File: config.mk
export PLATFORM = ihp-sg13g2
export DESIGN_NAME = iob_cache_perf_ctrl
export DESIGN_NICKNAME = d
export VERILOG_FILES = /design/src/rtl/iob_cache_perf_ctrl.sv
export SDC_FILE = /design/constraint.sdc
export NUM_CORES = 2
export LEC_CHECK = 0
export ABC_CLOCK_PERIOD_IN_PS = 7000
export BUFFER_PORTS_ARGS = -buffer_cell sg13g2_buf_2
export CAP_MARGIN = 25
export CORE_AREA = 17 17 391 357
export CTS_BUF_LIST = sg13g2_buf_8
export DETAILED_ROUTE_END_ITERATION = 10
export DIE_AREA = 0 0 408 374
export PLACE_DENSITY_LB_ADDON = 0.08
export SYNTH_ARGS = -nofsm -noshare
export SYNTH_HDL_FRONTEND = slang
export SYNTH_SLANG_ARGS = --single-unit
File: constraint.sdc
create_clock -name clk_i -period 7 [get_ports clk_i]
set_input_delay 0.7 -clock clk_i [delete_from_list [all_inputs] [get_ports clk_i]]
set_output_delay 0.7 -clock clk_i [all_outputs]
set_load 0.005 [all_outputs]
File: src/rtl/iob_cache_perf_ctrl.sv
// Cache control / performance monitor: per-port saturating hit/miss counters with
// snapshot shadows, cache status and invalidate control behind a word-addressed register port.
module iob_cache_perf_ctrl #(
    parameter int          N_PORTS = 2,
    parameter int          CNT_W   = 32,
    parameter int          DATA_W  = 32,
    parameter int          ADDR_W  = 4,
    parameter logic [15:0] VERSION = 16'h0200
) (
    input  logic               clk_i,
    input  logic               reset_i,
    input  logic               valid_i,
    input  logic               wen_i,
    input  logic [ADDR_W-1:0]  addr_i,
    input  logic [DATA_W-1:0]  wdata_i,
    output logic [DATA_W-1:0]  rdata_o,
    output logic               ready_o,
    output logic               invalidate_o,
    input  logic               wtbuf_empty_i,
    input  logic               wtbuf_full_i,
    input  logic [N_PORTS-1:0] read_hit_i,
    input  logic [N_PORTS-1:0] read_miss_i,
    input  logic [N_PORTS-1:0] write_hit_i,
    input  logic [N_PORTS-1:0] write_miss_i
);
    localparam int SUM_W = CNT_W + 1 + $clog2(N_PORTS);
    localparam int IDX_W = (N_PORTS > 1) ? $clog2(N_PORTS) : 1;
    localparam logic [CNT_W-1:0] CNT_MAX = '1;

    localparam logic [ADDR_W-1:0] A_VERSION = ADDR_W'(0);
    localparam logic [ADDR_W-1:0] A_STATUS  = ADDR_W'(1);
    localparam logic [ADDR_W-1:0] A_CTRL    = ADDR_W'(2);
    localparam logic [ADDR_W-1:0] A_PSEL    = ADDR_W'(3);
    localparam logic [ADDR_W-1:0] A_RH      = ADDR_W'(4);
    localparam logic [ADDR_W-1:0] A_RM      = ADDR_W'(5);
    localparam logic [ADDR_W-1:0] A_WH      = ADDR_W'(6);
    localparam logic [ADDR_W-1:0] A_WM      = ADDR_W'(7);
    localparam logic [ADDR_W-1:0] A_HIT     = ADDR_W'(8);
    localparam logic [ADDR_W-1:0] A_MISS    = ADDR_W'(9);

    logic                     enable_reg;
    logic                     sat_reg;
    logic [DATA_W-1:0]        psel_reg;
    logic                     wr_acc, ctrl_wr, clear_cmd, snap_cmd;
    logic [N_PORTS-1:0]       sat_evt;
    logic [3:0][CNT_W-1:0]    shadow [N_PORTS];
    logic [3:0][CNT_W-1:0]    sel_cnt;
    logic                     sel_ok;
    logic [SUM_W-1:0]         hit_sum, miss_sum;
    logic [CNT_W-1:0]         hit_total, miss_total;
    logic [DATA_W-1:0]        rd_data;

    assign wr_acc    = valid_i && wen_i;
    assign ctrl_wr   = wr_acc && (addr_i == A_CTRL);
    assign clear_cmd = ctrl_wr && wdata_i[1];
    assign snap_cmd  = ctrl_wr && wdata_i[2];

    // Counter index k: 0 = read hit, 1 = read miss, 2 = write hit, 3 = write miss.
    for (genvar gi = 0; gi < N_PORTS; gi++) begin : g_port
        logic [3:0]            evt;
        logic [3:0]            near_max;
        logic [3:0][CNT_W-1:0] live_reg;
        logic [3:0][CNT_W-1:0] shadow_reg;

        assign evt = {write_miss_i[gi], write_hit_i[gi], read_miss_i[gi], read_hit_i[gi]};

        for (genvar gk = 0; gk < 4; gk++) begin : g_cnt
            assign near_max[gk] = (live_reg[gk] >= CNT_MAX - 1'b1);
        end

        // An accepted event that lands on (or is blocked at) the maximum marks saturation.
        assign sat_evt[gi] = enable_reg && |(evt & near_max);
        assign shadow[gi]  = shadow_reg;

        always_ff @(posedge clk_i) begin
            if (reset_i || clear_cmd) begin
                live_reg   <= '0;
                shadow_reg <= '0;
            end else begin
                // Shadows take the pre-edge live value; same-cycle events only reach live.
                if (snap_cmd) shadow_reg <= live_reg;
                for (int k = 0; k < 4; k++) begin
                    if (enable_reg && evt[k] && (live_reg[k] != CNT_MAX))
                        live_reg[k] <= live_reg[k] + 1'b1;
                end
            end
        end
    end

    always_comb begin
        hit_sum  = '0;
        miss_sum = '0;
        for (int p = 0; p < N_PORTS; p++) begin
            hit_sum  = hit_sum  + SUM_W'(shadow[p][0]) + SUM_W'(shadow[p][2]);
            miss_sum = miss_sum + SUM_W'(shadow[p][1]) + SUM_W'(shadow[p][3]);
        end
        hit_total  = (hit_sum  > SUM_W'(CNT_MAX)) ? CNT_MAX : hit_sum[CNT_W-1:0];
        miss_total = (miss_sum > SUM_W'(CNT_MAX)) ? CNT_MAX : miss_sum[CNT_W-1:0];
    end

    // Out-of-range port selections read as zero rather than aliasing onto a real port.
    assign sel_ok = (psel_reg < DATA_W'(N_PORTS));

    always_comb begin
        sel_cnt = '0;
        if (sel_ok) sel_cnt = shadow[psel_reg[IDX_W-1:0]];
        rd_data = '0;
        case (addr_i)
            A_VERSION: rd_data = DATA_W'(VERSION);
            A_STATUS:  rd_data[3:0] = {sat_reg, enable_reg, wtbuf_full_i, wtbuf_empty_i};
            A_PSEL:    rd_data = psel_reg;
            A_RH:      rd_data[CNT_W-1:0] = sel_cnt[0];
            A_RM:      rd_data[CNT_W-1:0] = sel_cnt[1];
            A_WH:      rd_data[CNT_W-1:0] = sel_cnt[2];
            A_WM:      rd_data[CNT_W-1:0] = sel_cnt[3];
            A_HIT:     rd_data[CNT_W-1:0] = hit_total;
            A_MISS:    rd_data[CNT_W-1:0] = miss_total;
            default:   rd_data = '0;
        endcase
    end

    always_ff @(posedge clk_i) begin
        if (reset_i) begin
            ready_o      <= 1'b0;
            invalidate_o <= 1'b0;
            rdata_o      <= '0;
            enable_reg   <= 1'b1;
            sat_reg      <= 1'b0;
            psel_reg     <= '0;
        end else begin
            ready_o      <= valid_i;
            rdata_o      <= (valid_i && !wen_i) ? rd_data : '0;
            invalidate_o <= ctrl_wr && wdata_i[0];
            if (ctrl_wr && wdata_i[3]) enable_reg <= wdata_i[4];
            if (wr_acc && (addr_i == A_PSEL)) psel_reg <= wdata_i;
            if (clear_cmd)     sat_reg <= 1'b0;
            else if (|sat_evt) sat_reg <= 1'b1;
        end
    end
endmodule
* Word level (Yosys, flattened, before mapping) *
Index checks and enable logic that the tools add are counted.
Widths: inputs -> output; s select.

operators by class
  add/sub/neg operators = 14
  order comparisons = 12
  equality and inequality tests = 17
  multiplexer cells = 8
  bitwise operators = 4
  reduce and logical (&&, ||, !) cells = 34

operator list
  kind                   count
  $mux 128               4
  $add 32x1->32 const B  8
  $ge 32x32->1 const B   8
  $ne 32x32->1 const B   8
  $pmux 28 s8            1
  $add 33x32->34         2
  $add 34x32->34         2
  $gt 34x32->1 const B   2
  $add 32x32->33         2
  $mux 32                2
  $lt 32x2->1 const B    1
  $pmux 4 s8             1
  $logic_and 1x1->1      26
  $eq 4x3->1 const B     4
  $and 4x4->4            2
  $eq 4x2->1 const B     2
  $eq 4x4->1 const B     2
  $reduce_or 4->1        2
  $reduce_or 2->1        3
  $eq 4x1->1 const B     1
  $logic_not 4->1        1
  $ge 2x2->1 const B     1
  $not 1->2              1
  $logic_not 1->1        1
  other kinds (2)        2

word-level totals
  register bits after elaboration = 580
  input bits = 50
  output and inout port bits = 34
  word-level logic and storage cells = 111

* Logic depth before layout (Yosys ltp) *
  word-level depth = 6
  gate-level depth with buffers = 32
  mapped depth without buffers = 21

* Least setup slack after synthesis *
Ideal clock, no wire load.

  path kind = reg-to-reg
  from = reg g_port[1].shadow_reg[33] (netlist bit)
  to = reg rdata_o[25]
  library setup time = 0.125 ns
  arrival = 3.404 ns
  required time = 6.875 ns
  setup slack = 3.471 ns
  stages on the path, launching flop included = 33
  path buffers = 11
  period minus slack after synthesis = 3.529 ns
  cell sequence = dfrbpq_1 buf_8 xnor2_1 buf_2 mux2_1 buf_2 nor4_1 a221oi_1 buf_1 a21oi_2 a22oi_1 and2_1 buf_2 a221oi_1 a221oi_1 buf_4 o21ai_1 or3_1 buf_1 a21o_1 buf_4 a221oi_1 buf_2 o21ai_1 and4_1 buf_4 nand3b_1 and3_2 buf_4 a221oi_1 a21o_1 a221oi_1 o21ai_1

on the way
  cells in the longest elaborated chain, start to end = 5

RTL lines
  item                      RTL line  text
  start: declaration        63        logic [3:0][CNT_W-1:0] shadow_reg;
  start signal: assignment  81        if (snap_cmd) shadow_reg <= live_reg;
  $add 33x32->34 (*)        95        miss_sum = miss_sum + SUM_W'(shadow[p][1]) + SUM_W'(shadow[p][3]);
  $add 34x32->34 (*)        95
  $gt 34x32->1              98        miss_total = (miss_sum > SUM_W'(CNT_MAX)) ? CNT_MAX : miss_sum[CNT_W-1:0];
  $mux 32 (*)               98
  $pmux 28 s8 (*)           108       case (addr_i)
  end signal: assignment    132       rdata_o <= (valid_i && !wen_i) ? rd_data : '0;
  end: declaration          16        output logic [DATA_W-1:0] rdata_o,

Every way passes the cells marked *; elsewhere a longest branch is shown, timed or not.
A chain may end at the register's enable or synchronous reset.

* Worst setup path after layout *
  from = reg g_port[0].shadow_reg[33] (netlist bit)
  to = reg rdata_o[2]

on the way
  cells in the longest elaborated chain, start to end = 6

RTL lines
  item                      RTL line
  start: declaration        63
  start signal: assignment  81
  $add 32x32->33 (*)        95
  $add 33x32->34 (*)        95
  $add 34x32->34 (*)        95
  $gt 34x32->1              98
  $mux 32 (*)               98
  $pmux 4 s8 (*)            108

Marked as above.

==> reports/results.ini <==
[die]
coreArea_mm2=0.126
start_util=0.567
dieHeight_um=374
rows=89
die_x_um=408
dieArea_mm2=0.153
tapCellCount=0
ios=84

[synth]
ys_top_cells_by_area=dfrbpq_1 40%, nand2_1 8.9%, xnor2_1 7.1%
yosysTopAreaCell=dfrbpq_1
synth_cells=5120
synth_ff_type=dfrbpq_1
synthDistinctLibCells=39
synth-compound-area-share=0.146
yosysSeqAreaShare=0.399
synthMuxAreaShare=0.00535
synthSimpleGateAreaFrac=0.233
synth_comb_area_leader=simple AND/OR/NAND/NOR gates
synth_area_per_cell_um2=13.9
synth_top_area_frac=0.399
ys_warn_count=1
synth_xor_area_frac=0.117
synth_area_mm2=0.0713
yosys_register_bits=580

[worst_setup_path]
end_kind=register
r2r_cells=24
crit_type=register to register
critPathMaxFanout=8
r2r_end=rdata_o[2]
max_stage_delay_ns=0.61
cp-endpoint=rdata_o[2]
worstPathCellList=buf_1, buf_1, and2_1, mux2_1, a22oi_1, a221oi_1, nand3_1, a22oi_1, nand3b_1, a21o_1, a221oi_1, a21o_1, a21oi_1, a21oi_1, o21ai_1, o21ai_1, a21oi_1, o21ai_1, nor4_1, nor3_1, buf_1, buf_1, o21ai_1, a21oi_1
critPathRequiredTime_ns=7.25
r2r_slack_ns=2.05
cp_slowest_cell=a221oi_1
start_kind=register
arrival_ns=5.20
worstReg2RegStart=g_port[0].shadow_reg[33]
startpoint=g_port[0].shadow_reg[33]

[power_and_ir_drop]
sw_frac_of_total=0.151
p_comb_frac=0.022
power_frac_seq=0.688
p_clk_frac=0.290
power_leakage_nw=3460
power_density_mw_per_mm2=88.3
netSwitchingPower_w=0.000988
p_int_w=0.00554
vdd_drop_max_uv=3680

[placement]
dpl.hpwl_um=123000
placed_cell_area_mm2=0.0717
io_buffers=83
gp_congestion=0.515

[global_route]
grt_pass1_vias=32200
grt_overflow=0
antenna_found_initial=1
grt_max_degree=17
grt_use_total=0.126
grt_pass1_wl_um=226000

[cells_and_area]
drive_gt1_frac=0.0419
fin_nets=5415
antenna_cells=0
syn2layout_area_growth_pct=3.86
fillers=7012
final_common_cell=nand2_1
final_util=0.589
most-common-layout-cells=874 x nand2_1, 580 x dfrbpq_1, 580 x tiehi
stdcell_area_mm2=0.0740

[clocking]
cts_made_buffers=91
cts_hold_buffers=0
cts_tree=built
clock_sink_count=580
post-cts-setup-buffers=0
htreeDepth=4
cts-root-buf=buf_8
clk_pin_slew_ns=0.03
post_cts_resized=0
clk_latency_ns=0.39
clock_path_buffers=3

[worst_hold_path]
min_path_type=register to register

[detailed_routing]
vias_per_cell=6.10
drt_drc_violations_left=0
wl_metal3_um=66000
drt-initial-drc-count=1967
wl_metal4_um=6580
wl_metal2_um=77300
postRouteAntennaNets=0
vias=32800
post_drt_wl_per_cell_um=27.9
wirelength_um=150000
dr.pass1.iters=5

[timing]
setup_viol=0
finalCritPeriodShare=0.708
drv_fanout=1
max_freq_ghz=0.202
report.final.slew_viol_count=0
hold_violations=0
min_period_ns=4.95
tns_ns=0
skew_ns=0.0186
tightest_slew_ns=0.726
slew_headroom=0.711
grt_setup_unrepaired=no

[run]
cap_violations=0

[outcome]
status=finished with violations
failed_checks=max-fanout violations

## synth_stat cells, types with 27 or more instances
| cell | n |
|---|---|
| dfrbpq_1 | 580 |
| nand2b_1 | 48 |
| nor2b_1 | 46 |
| nand2_1 | 874 |
| buf_2 | 54 |
| inv_1 | 80 |
| a221oi_1 | 77 |
| buf_1 | 673 |
| o21ai_1 | 213 |
| xor2_1 | 227 |
| nor4_1 | 27 |
| xnor2_1 | 349 |
| and4_1 | 28 |
| nor2_1 | 500 |
| nand4_1 | 94 |
| a21oi_1 | 511 |
| or2_1 | 40 |
| nor3_1 | 60 |
| a21o_1 | 76 |
| a22oi_1 | 117 |
| a21oi_2 | 33 |
| and3_1 | 35 |
| buf_4 | 52 |
| and2_1 | 106 |
| nand3_1 | 146 |
## logic make-up (layout without fill, tap and decap cells)
group | Yosys count | after routing
AO/OA/AOI/OAI | 1027 | 1027
XOR/XNOR | 576 | 576
buffers and inverters | 878 | 553
flip-flops | 580 | 580
multiplexers | 21 | 21
other | 1 | 580
AND/OR/NAND/NOR | 2037 | 2037
## area by class of cell
class | count | area, um2 | area share
multi-input cells | 3661 | 35800 | 0.483
flip-flops and latches | 580 | 28400 | 0.384
tie cells | 580 | 4210 | 0.0569
repair buffers | 371 | 2840 | 0.0384
clock buffers | 97 | 2290 | 0.0309
inverters | 80 | 435 | 0.00588
clock inverters | 5 | 43.5 | 0.000588
## power by group through the flow
stage	sequential, W	clock, W	combinational [W]
5_1_grt	0.00450	0.00203	0.000161
2_1_floorplan	0.00454	0	0.0000973
3_3_place_gp	0.00455	0	0.000136
6_report	0.00450	0.00189	0.000142
4_1_cts	0.00450	0.00191	0.000137
3_5_place_dp	0.00455	0	0.000136
## worst min-delay path by stage
stage / start / depth (start not counted) / slack (ns) / end
5_1_grt: sat_reg / 2 / 0.31 / sat_reg
2_1_floorplan: sat_reg / 2 / 0.26 / sat_reg
6_report: sat_reg / 2 / 0.29 / sat_reg
3_5_place_dp: sat_reg / 2 / 0.28 / sat_reg
3_3_place_gp: sat_reg / 2 / 0.28 / sat_reg
4_1_cts: sat_reg / 2 / 0.29 / sat_reg
## worst max-delay path, delay by kind of cell (launching register included)
kind / cells / cell delay [ns]
flops: 1 / 0.18
buf+inv: 4 / 0.82
mux: 1 / 0.14
simple gates: 5 / 0.97
compound gates: 14 / 2.69
## through the flow
stage,power (W),hold WS [ns],instances,worst slack [ns]
floorplan,0.00464,0.261,5699,3.47
CTS,0.00655,0.290,5374,2.12
global placement,0.00468,0.275,5272,2.28
detailed placement,0.00468,0.280,5272,2.16
finish,0.00654,0.290,5374,2.05
global route,0.00669,0.315,5374,1.64
## metal layers
| metal | track usage | up-vias | share of wire |
|---|---|---|---|
| Metal5 | 0 | - | 0.00060 |
| Metal4 | 0.00135 | 15 | 0.044 |
| Metal3 | 0.201 | 838 | 0.44 |
| Metal2 | 0.313 | 14900 | 0.52 |
| Metal1 | - | 17000 | - |
Power figures use the tool's default switching activity.
